### src/rtl/mem_port_scheduler_pkg.sv
// rtl/mem_port_scheduler_pkg.sv - shared types and constants for the memory port scheduler
package mem_port_scheduler_pkg;

    localparam int MEM_REQ_PER_CORE          = 2;
    localparam int ICACHE_ACCESS_ID_BIT      = 6;
    localparam int MEM_SCHED_MAX_OUTSTANDING = 16;
    localparam int MEM_SCHED_STARVE_LIMIT    = 8;

    localparam int ACCESS_ID_W = 8;
    localparam int ADDR_W      = 32;
    localparam int DATA_W      = 32;

    typedef struct packed {
        logic                   vld;
        logic [ACCESS_ID_W-1:0] access_id;
        logic [ADDR_W-1:0]      addr;
        logic [DATA_W-1:0]      data;
    } request_t;

    typedef enum logic {
        STAGE_EMPTY = 1'b0,
        STAGE_FULL  = 1'b1
    } stage_e;

endpackage

### src/rtl/mem_port_scheduler_outstanding_counter.sv
// rtl/mem_port_scheduler_outstanding_counter.sv - saturating in-flight counter with sticky underflow flag
module mem_port_scheduler_outstanding_counter #(
    parameter int MAX = 16,
    parameter int CW  = $clog2(MAX) + 1
) (
    input  logic          clk,
    input  logic          reset,
    input  logic          inc,
    input  logic          dec,
    output logic [CW-1:0] count,
    output logic          full,
    output logic          err
);

    logic          dec_eff;
    logic          inc_eff;
    logic [CW-1:0] count_d;

    // A decrement at zero is an orphan response: it never moves the count.
    assign dec_eff = dec && (count != '0);
    assign inc_eff = inc && ((count != CW'(MAX)) || dec_eff);
    assign full    = (count == CW'(MAX));

    // Next count: simultaneous inc and dec cancel out.
    always_comb begin
        count_d = count;
        if (inc_eff && !dec_eff) begin
            count_d = count + CW'(1);
        end else if (dec_eff && !inc_eff) begin
            count_d = count - CW'(1);
        end
    end

    // Count register and sticky underflow flag.
    always_ff @(posedge clk or posedge reset) begin
        if (reset) begin
            count <= '0;
            err   <= 1'b0;
        end else begin
            count <= count_d;
            if (dec && (count == '0)) begin
                err <= 1'b1;
            end
        end
    end

endmodule

### src/rtl/mem_port_scheduler.sv
// rtl/mem_port_scheduler.sv - arbitrates icache and lsu onto one memory request port
module mem_port_scheduler
    import mem_port_scheduler_pkg::*;
#(
    parameter int MAX_OUTSTANDING = MEM_SCHED_MAX_OUTSTANDING,
    parameter int STARVE_LIMIT    = MEM_SCHED_STARVE_LIMIT,
    parameter int ICACHE_ID_BIT   = ICACHE_ACCESS_ID_BIT,
    parameter int CNT_W           = $clog2(MAX_OUTSTANDING) + 1
) (
    input  logic                        clk,
    input  logic                        reset,
    input  request_t                    icache_mem_req,
    input  request_t                    lsu_mem_req,
    output logic [MEM_REQ_PER_CORE-1:0] grant,
    output request_t                    mem_req,
    input  logic                        mem_req_ready,
    input  request_t                    mem_rsp,
    output request_t                    icache_mem_rsp,
    output request_t                    lsu_mem_rsp,
    output logic [CNT_W-1:0]            outstanding_icache,
    output logic [CNT_W-1:0]            outstanding_lsu,
    output logic                        rsp_err
);

    localparam int SW = $clog2(STARVE_LIMIT + 1);

    stage_e        state_q;
    stage_e        state_d;
    logic [SW-1:0] starve_cnt;
    logic          stage_ok;
    logic          rsp_icache;
    logic          rsp_lsu;
    logic          full_icache;
    logic          full_lsu;
    logic          err_icache;
    logic          err_lsu;
    logic          elig_icache;
    logic          elig_lsu;
    logic          starved;

    assign rsp_icache  = mem_rsp.vld && mem_rsp.access_id[ICACHE_ID_BIT];
    assign rsp_lsu     = mem_rsp.vld && !mem_rsp.access_id[ICACHE_ID_BIT];
    assign stage_ok    = (state_q == STAGE_EMPTY) || mem_req_ready;
    // A response arriving this cycle frees a credit in time for a same-cycle grant.
    assign elig_icache = icache_mem_req.vld && (!full_icache || rsp_icache) && stage_ok;
    assign elig_lsu    = lsu_mem_req.vld && (!full_lsu || rsp_lsu) && stage_ok;
    assign starved     = (starve_cnt >= SW'(STARVE_LIMIT));
    assign rsp_err     = err_icache || err_lsu;

    // Fixed priority to icache, overridden once the lsu has waited long enough.
    always_comb begin
        grant = '0;
        if (elig_lsu && (!elig_icache || starved)) begin
            grant[1] = 1'b1;
        end else if (elig_icache) begin
            grant[0] = 1'b1;
        end
    end

    // Output stage next state: refilled on any grant, drained on ready without refill.
    always_comb begin
        state_d = state_q;
        case (state_q)
            STAGE_EMPTY: if (grant != '0) state_d = STAGE_FULL;
            STAGE_FULL:  if (mem_req_ready && (grant == '0)) state_d = STAGE_EMPTY;
            default:     state_d = STAGE_EMPTY;
        endcase
    end

    // Output stage state register.
    always_ff @(posedge clk or posedge reset) begin
        if (reset) begin
            state_q <= STAGE_EMPTY;
        end else begin
            state_q <= state_d;
        end
    end

    // Output stage payload: load the winner, clear once memory has taken it.
    always_ff @(posedge clk or posedge reset) begin
        if (reset) begin
            mem_req <= '0;
        end else if (grant[0]) begin
            mem_req <= icache_mem_req;
        end else if (grant[1]) begin
            mem_req <= lsu_mem_req;
        end else if ((state_q == STAGE_FULL) && mem_req_ready) begin
            mem_req <= '0;
        end
    end

    // Count consecutive cycles the lsu waits while requesting.
    always_ff @(posedge clk or posedge reset) begin
        if (reset) begin
            starve_cnt <= '0;
        end else if (!lsu_mem_req.vld || grant[1]) begin
            starve_cnt <= '0;
        end else if (!starved) begin
            starve_cnt <= starve_cnt + SW'(1);
        end
    end

    // Route each response to its owner as a one-cycle registered pulse.
    always_ff @(posedge clk or posedge reset) begin
        if (reset) begin
            icache_mem_rsp <= '0;
            lsu_mem_rsp    <= '0;
        end else begin
            icache_mem_rsp <= rsp_icache ? mem_rsp : '0;
            lsu_mem_rsp    <= rsp_lsu ? mem_rsp : '0;
        end
    end

    mem_port_scheduler_outstanding_counter #(
        .MAX (MAX_OUTSTANDING),
        .CW  (CNT_W)
    ) u_cnt_icache (
        .clk   (clk),
        .reset (reset),
        .inc   (grant[0]),
        .dec   (rsp_icache),
        .count (outstanding_icache),
        .full  (full_icache),
        .err   (err_icache)
    );

    mem_port_scheduler_outstanding_counter #(
        .MAX (MAX_OUTSTANDING),
        .CW  (CNT_W)
    ) u_cnt_lsu (
        .clk   (clk),
        .reset (reset),
        .inc   (grant[1]),
        .dec   (rsp_lsu),
        .count (outstanding_lsu),
        .full  (full_lsu),
        .err   (err_lsu)
    );

endmodule

### config.mk
export PLATFORM = ihp-sg13g2
export DESIGN_NAME = mem_port_scheduler
export DESIGN_NICKNAME = d
export VERILOG_FILES = /design/src/rtl/mem_port_scheduler_pkg.sv /design/src/rtl/mem_port_scheduler_outstanding_counter.sv /design/src/rtl/mem_port_scheduler.sv
export SDC_FILE = /design/constraint.sdc
export NUM_CORES = 1
export LEC_CHECK = 0
export BUFFER_PORTS_ARGS = -buffer_cell sg13g2_buf_2
export CAP_MARGIN = 20
export CORE_ASPECT_RATIO = 0.75
export CORE_MARGIN = 24
export CORE_UTILIZATION = 47
export CTS_BUF_LIST = sg13g2_buf_16
export DETAILED_ROUTE_END_ITERATION = 12
export GPL_TIMING_DRIVEN = 0
export PLACE_DENSITY = 0.88
export RECOVER_POWER = 25
export SLEW_MARGIN = 20
export SYNTH_ARGS = -nofsm -noshare
export SYNTH_HDL_FRONTEND = slang
export SYNTH_SLANG_ARGS = --single-unit
### constraint.sdc
create_clock -name clk -period 5.65 [get_ports clk]
set_clock_uncertainty 0.2 [all_clocks]
set_input_delay 0.8475 -clock clk [delete_from_list [all_inputs] [get_ports clk]]
set_output_delay 0.8475 -clock clk [all_outputs]
set_load 0.005 [all_outputs]
==> parameters.txt, run 1 <==
Parameter                              Value

Outcome
  Status    complete, no violations

Setup path
  Worst flop-to-flop path startpoint    u_cnt_icache.count[0]
  Required @ worst endpoint    4.60 ns
  Worst Setup Path Type    input pin to output pin
  Reg-to-reg critical path endpoint    mem_req[51]
  Kind of end point of the critical path    output pin
  Launching element type of the critical path    input pin
  Data arrival time of the worst path    2.50 ns
  Reg-to-reg setup timing slack    3.15 ns
  FF-to-FF path depth    12
  Maximum net fanout on the critical path    8

Logic synthesis
  Area of the mapped netlist    0.01608 mm2
  Xor/xnor cell area share of the yosys netlist    0.9026%
  Share of the synthesized area in the top cell type    71.28%
  Syn_nets    954
  Complex-gate fraction of the synthesized area    5.726%
  Main combinational cell family by area after synthesis    simple AND/OR/NAND/NOR gates
  Library cell with the largest summed area after synthesis    sg13g2_dfrbpq_1
  Simple-gate area share of the yosys netlist    17.80%
  Synthesized flop and latch total    234
  Commonest cells in the netlist    234 x sg13g2_dfrbpq_1, 151 x sg13g2_and2_1, 149 x sg13g2_nand2_1, 72 x sg13g2_a22oi_1, 24 x sg13g2_buf_1
  Dominant cell by count in the synthesized netlist    sg13g2_dfrbpq_1
  Mux cell area share after synthesis    0.6769%
  Commonest register cell after synthesis    sg13g2_dfrbpq_1
  Synthesized instance count    732
  Post-Synthesis Mean Instance Area    21.97 um2
  YS warnings    1
  Synth top area cells    sg13g2_dfrbpq_1 71%, sg13g2_and2_1 8.5%, sg13g2_nand2_1 6.7%
  Seq/Total Area, Yosys    71.28%
  Count of different cell masters after synthesis    31

Min path
  Startpoint of the most critical hold path    u_cnt_icache.err
  Number of stages on the worst hold path    1
  Hold Path End    u_cnt_icache.err
  Class of the tightest hold or removal check    flip-flop to flip-flop

Floorplan
  Num rows    41
  Initial Util    48.59%
  Well-Tap Cells    0
  Core Box Area    0.03310 mm2
  Die span in y    208.2 um
  Top-level I/O count    454
  Die X    261.6 um
  Total die area    0.05447 mm2

STA
  Setup Viol. Count Final    0
  Share of the clock period used by the worst path    62.74%
  Achievable clock frequency    282.1 MHz
  Final setup TNS    0 ns
  Fin. Hold Viols    0
  Worst-case headroom to the max-slew limit    87.95%
  Shortest clock period the worst path allows after layout    3.545 ns
  Fin worst setup slack    2.105 ns
  Worst slew pin tran    0.3021 ns
  Unrepaired setup endpoints after global routing    false
  Number of max-fanout violations in the final report    0
  Max-slew violations    0

Power and ir drop
  Fraction of power spent switching nets    17.81%
  IR Drop Worst-Case VDD    3.511 mV
  Switch Pwr    806.8 uW
  Overall power of the completed layout    4.530 mW
  Part of the total power dissipated in combinational logic    9.8%
  Part of the total power dissipated in the clock network    35.2%
  Cell-internal power    3.722 mW
  Leak    854.3 nW
  Seq pwr share    54.9%
  Power density over cell area    201.8 mW/mm2

Finish
  Post-synthesis to final-layout area growth    39.53%
  Fin nets    1,530
  Layout Cell Area excl Fill    0.02244 mm2
  Final instance count without filler cells    1,309
  Share of cells above drive strength 1    29.41%
  Antenna fix cells    0

GRT
  Remaining global-route overflow    0
  First-pass GRT wire length    70,160 um
  Tot GR Track Use    11.84%
  Largest net degree at the start of global routing    9
  Via count of the first global-routing pass    8,016
  Number of antenna violations at the first check in global routing    0

Placement
  Dpl cells    1,267
  Routability congestion estimate    0.6542
  HPWL after DPL    39,680 um
  Post-detailed-placement cell area    0.02079 mm2
  IO Port Bufs    452
  Pre-CTS WS    2.075 ns

Clock network
  TritonCTS clock tree    built
  Setup fix buffers added after clock tree synthesis    0
  Clock slew seen by the registers of the worst setup and hold paths    0.02 ns
  Number of clock sinks    234
  Clock buffer count from CTS    39
  # H-tree levels    3
  Quantity of hold-fixing buffers added after cts    0
  Number of instances resized during post-cts repair    0
  Clock root buffer    sg13g2_buf_16
  Later-pin clock latency in the skew report    0.25 ns
  Longest Clk Path Bufs    3

Route
  Routed wire per std cell    38.54 um
  Vias per inst    5.817
  Drt drc    0
  Pre-Repair DR Iteration Count    4
  Total via count after detailed routing    7,614
  Number of violations reported at the end of detailed-routing iteration 0    411
  Number of routed nets with antenna violations    0
  Total wire length after detailed routing    50,450 um

Flow run
  Max-cap violations    0
## sequential cells by signal, summed over array words and instances (netlist names)
register            count
state_q                 1
mem_req                73
starve_cnt              4
icache_mem_rsp         72
u_cnt_lsu.err           1
u_cnt_icache.err        1
lsu_mem_rsp            72
u_cnt_lsu.count         5
u_cnt_icache.count      5
## metrics by stage
| stage | utilization, % | hold WS [ns] |
|---|---|---|
| finish | 67.79 | 0.08142 |
| detailed placement | 62.80 | 0.07317 |
| floorplan | - | 0.06166 |
| global placement | 60.98 | 0.07246 |
| global route | 67.79 | 0.09655 |
| CTS | 68.55 | 0.07945 |
## how the worst max path moves through the flow
| stage | to | cells after the start | slack, ns | start |
|---|---|---|---|---|
| floorplan | icache_mem_rsp[0] | 1 | 0.44 | reset |
| global placement | icache_mem_rsp[15] | 2 | -0.80 | reset |
| detailed placement | grant[1] | 11 | 2.08 | mem_rsp[70] |
| CTS | grant[1] | 11 | 2.07 | mem_rsp[70] |
| global route | grant[1] | 11 | 1.97 | mem_rsp[70] |
| finish | grant[1] | 11 | 2.10 | mem_rsp[70] |
## power by group through the flow
stage / sequential, mW / clock, mW / combinational, mW
floorplan: 2.52 / 0 / 0.190
global placement: 2.53 / 0 / 0.418
detailed placement: 2.50 / 0 / 0.452
CTS: 2.49 / 1.60 / 0.455
global route: 2.50 / 1.66 / 0.484
finish: 2.49 / 1.60 / 0.446
## placed cells by master, fill, tap and decap left out, types with 6 or more instances in the layout
cell,n
sg13g2_buf_1,245
sg13g2_dfrbpq_1,234
sg13g2_buf_16,43
sg13g2_inv_1,6
sg13g2_mux2_1,6
sg13g2_a22oi_1,72
sg13g2_nand3_1,8
sg13g2_nand2_1,149
sg13g2_xnor2_1,6
sg13g2_buf_2,331
sg13g2_nor2_1,9
sg13g2_and2_1,151
## layout make-up
type	count	area, um2
sequential	234	11460
clock buffer	42	1905
multi-input combinational	440	4041
fill	1508	10660
tie	1	7.258
timing repair buffer	535	4453
buffer	51	540.7
inverter	6	32.66
## critical path, cell delays in order
cell and delay [ns]:
sg13g2_buf_1 0.06, sg13g2_nand2b_1 0.10, sg13g2_buf_1 0.14, sg13g2_and2_1 0.11
sg13g2_a221oi_1 0.21, sg13g2_buf_8 0.13, sg13g2_buf_1 0.26, sg13g2_buf_4 0.20
sg13g2_buf_1 0.24, sg13g2_buf_1 0.13, sg13g2_buf_2 0.08
## cells by family (layout without fill, tap and decap cells)
kind of cell / count (synthesis) / after routing
buffers and inverters: 57 / 634
and+or+nand+nor: 340 / 340
DFF: 234 / 234
AOI/OAI and AO/OA: 84 / 84
xor gates and xnor gates: 10 / 10
muxes: 6 / 6
other: 1 / 1
## metal layers
| layer | track usage [%] | wire length [um] |
|---|---|---|
| Metal4 | 0 | 831 |
| Metal3 | 20.76 | 24840 |
| Metal5 | 0 | 0 |
| Metal2 | 27.30 | 24770 |
Power figures use the tool's default switching activity.
==> run 2: changes to the inputs <==
clock period = 3.51 ns   (was 5.65 ns; I/O delays follow)
==> parameters.txt, run 2 (synthesis results as in run 1) <==
Parameter                              Value

Route
  Routed Metal4 length    1129 um
  Total via count after detailed routing    7,674
  Routed wire per std cell    37.88 um
  Drt drc    0
  WL Metal2    24,790 um
  Uppermost signal routing layer after detailed routing    Metal5
  Metal3 WL    23,550 um
  Vias per inst    5.862
  Pre-Repair DR Iteration Count    5
  Number of violations reported at the end of detailed-routing iteration 0    549
  Total wire length after detailed routing    49,590 um
  Number of routed nets with antenna violations    0

STA
  Share of the clock period used by the worst path    82.06%
  Max-slew violations    0
  Achievable clock frequency    347.2 MHz
  Worst slew pin tran    0.3135 ns
  Unrepaired setup endpoints after global routing    false
  Worst-case headroom to the max-slew limit    87.50%
  Shortest clock period the worst path allows after layout    2.880 ns
  Setup Viol. Count Final    0
  Fin. Hold Viols    0
  Number of max-fanout violations in the final report    0
  Final setup TNS    0 ns

Setup path
  Maximum net fanout on the critical path    8
  FF-to-FF path depth    12
  Kind of end point of the critical path    output pin
  Number of cells on the critical path    10
  Most common cell type on the critical path    sg13g2_buf_1
  Required @ worst endpoint    2.78 ns
  Slowest cell on the critical path    sg13g2_buf_1
  Data arrival time of the worst path    2.15 ns
  Cell-by-cell listing of the critical path    buf_4 -> nor4_2 -> nand3_1 -> a221oi_1 -> buf_8 -> buf_1 -> buf_4 -> buf_1 -> buf_1 -> buf_2
  Peak per-stage delay on the critical path    0.27 ns
  Cell class contributing the biggest share of worst-path delay    buffers and inverters
  Buf/Inv on CP    7
  Launching element type of the critical path    flip-flop
  Reg-to-reg setup timing slack    1.04 ns
  Worst Setup Path Type    flip-flop to output pin

Flow run
  Max-cap violations    0

Clock network
  Clock root buffer    sg13g2_buf_16
  Later-pin clock latency in the skew report    0.25 ns
  Clock slew seen by the registers of the worst setup and hold paths    0.02 ns
  Quantity of hold-fixing buffers added after cts    0
  Clock buffer count from CTS    39
  Number of instances resized during post-cts repair    0
  Longest Clk Path Bufs    3
  Number of clock sinks    234
  TritonCTS clock tree    built
  Setup fix buffers added after clock tree synthesis    0
  # H-tree levels    3

GRT
  Number of antenna violations at the first check in global routing    0
  Largest net degree at the start of global routing    9
  Remaining global-route overflow    0
  First-pass GRT wire length    69,780 um
  Via count of the first global-routing pass    7,974
  Tot GR Track Use    11.75%

Power and ir drop
  Leak    859.8 nW
  Power density over cell area    324.1 mW/mm2
  IR Drop Worst-Case VDD    3.150 mV

Placement
  Dpl cells    1,267
  HPWL after DPL    39,210 um
  IO Port Bufs    452
  Routability congestion estimate    0.6503

Finish
  Share of cells above drive strength 1    27.58%
  Final instance count without filler cells    1,309
  Most frequent standard cell in the layout excluding fill and tap cells    sg13g2_buf_2
  Commonest cells after routing, fill and taps aside    308 x sg13g2_buf_2, 268 x sg13g2_buf_1, 234 x sg13g2_dfrbpq_1
  Fin nets    1,530
  Antenna fix cells    0
  Largest register FFs    73
  Register with the most flip-flops    mem_req
  Post-synthesis to final-layout area growth    39.27%
  Biggest registers after layout    mem_req: 73 flops, icache_mem_rsp: 72 flops, lsu_mem_rsp: 72 flops

Floorplan
  Initial Util    48.59%
  Core Box Area    0.03310 mm2
  Top-level I/O count    454
  Well-Tap Cells    0
  Num rows    41
  Die X    261.6 um
  Die span in y    208.2 um
  Total die area    0.05447 mm2

Min path
  Number of stages on the worst hold path    1
  Class of the tightest hold or removal check    flip-flop to flip-flop

Outcome
  Status    complete, no violations
## run 2: changes by cell type in the layout (fill, tap and decap cells not counted)
cell	change
sg13g2_dlygate4sd2_1	+1
sg13g2_buf_2	-23
sg13g2_buf_1	+23
sg13g2_buf_4	-1
## run 2: path summary, 6_finish.rpt
path / to / start
max: grant[1] / u_cnt_icache.count[1]
min: u_cnt_icache.err / u_cnt_icache.err
max reg2reg: mem_req[57] / u_cnt_icache.count[1]
min reg2reg: u_cnt_icache.err / u_cnt_icache.err
max in group asynchronous: icache_mem_rsp[22] / reset
min in group asynchronous: mem_req[9] / reset
## run 2: per-stage QoR
stage,total power [mW],hold slack [ns],util [%],setup slack [ns],cell area [um2]
global route,7.441,0.1154,67.67,0.4288,22400
floorplan,4.336,0.06166,-,0.5705,16090
finish,7.261,0.1012,67.67,0.6299,22400
detailed placement,4.751,0.07428,62.80,0.6589,20790
CTS,7.295,0.09821,68.56,0.5897,22690
global placement,4.718,0.07404,60.98,-0.1354,20190
## run 2: routing by layer
| metal | track usage (%) | vias to the layer above |
|---|---|---|
| Metal3 | 19.60 | 237 |
| Metal4 | 0 | 10 |
| Metal5 | 0 | - |
| Metal2 | 28.39 | 3658 |
| Metal1 | - | 3769 |
## run 2: report_power, final
part / internal [mW] / switching [mW]
registers: 3.91 / 0.0919
logic: 0.336 / 0.380
clock network: 1.74 / 0.803
total: 5.99 / 1.27
## run 2: worst register-to-register path: cells and delay by family, from the launching register on
kind                   cells  stage delay (ns)
DFF                        1             0.18
buffers and inverters      7             1.16
AOI/OAI and AO/OA          2             0.34
and+or+nand+nor            3             0.46
## run 2: area by class of cell
class | instances | area (um2)
flip-flops and latches | 234 | 11460
fillers | 1480 | 10700
repair buffers | 535 | 4411
multi-input cells | 440 | 4041
clock buffers | 42 | 1905
plain buffers | 51 | 540.7
inverters | 6 | 32.66
tie cells | 1 | 7.258
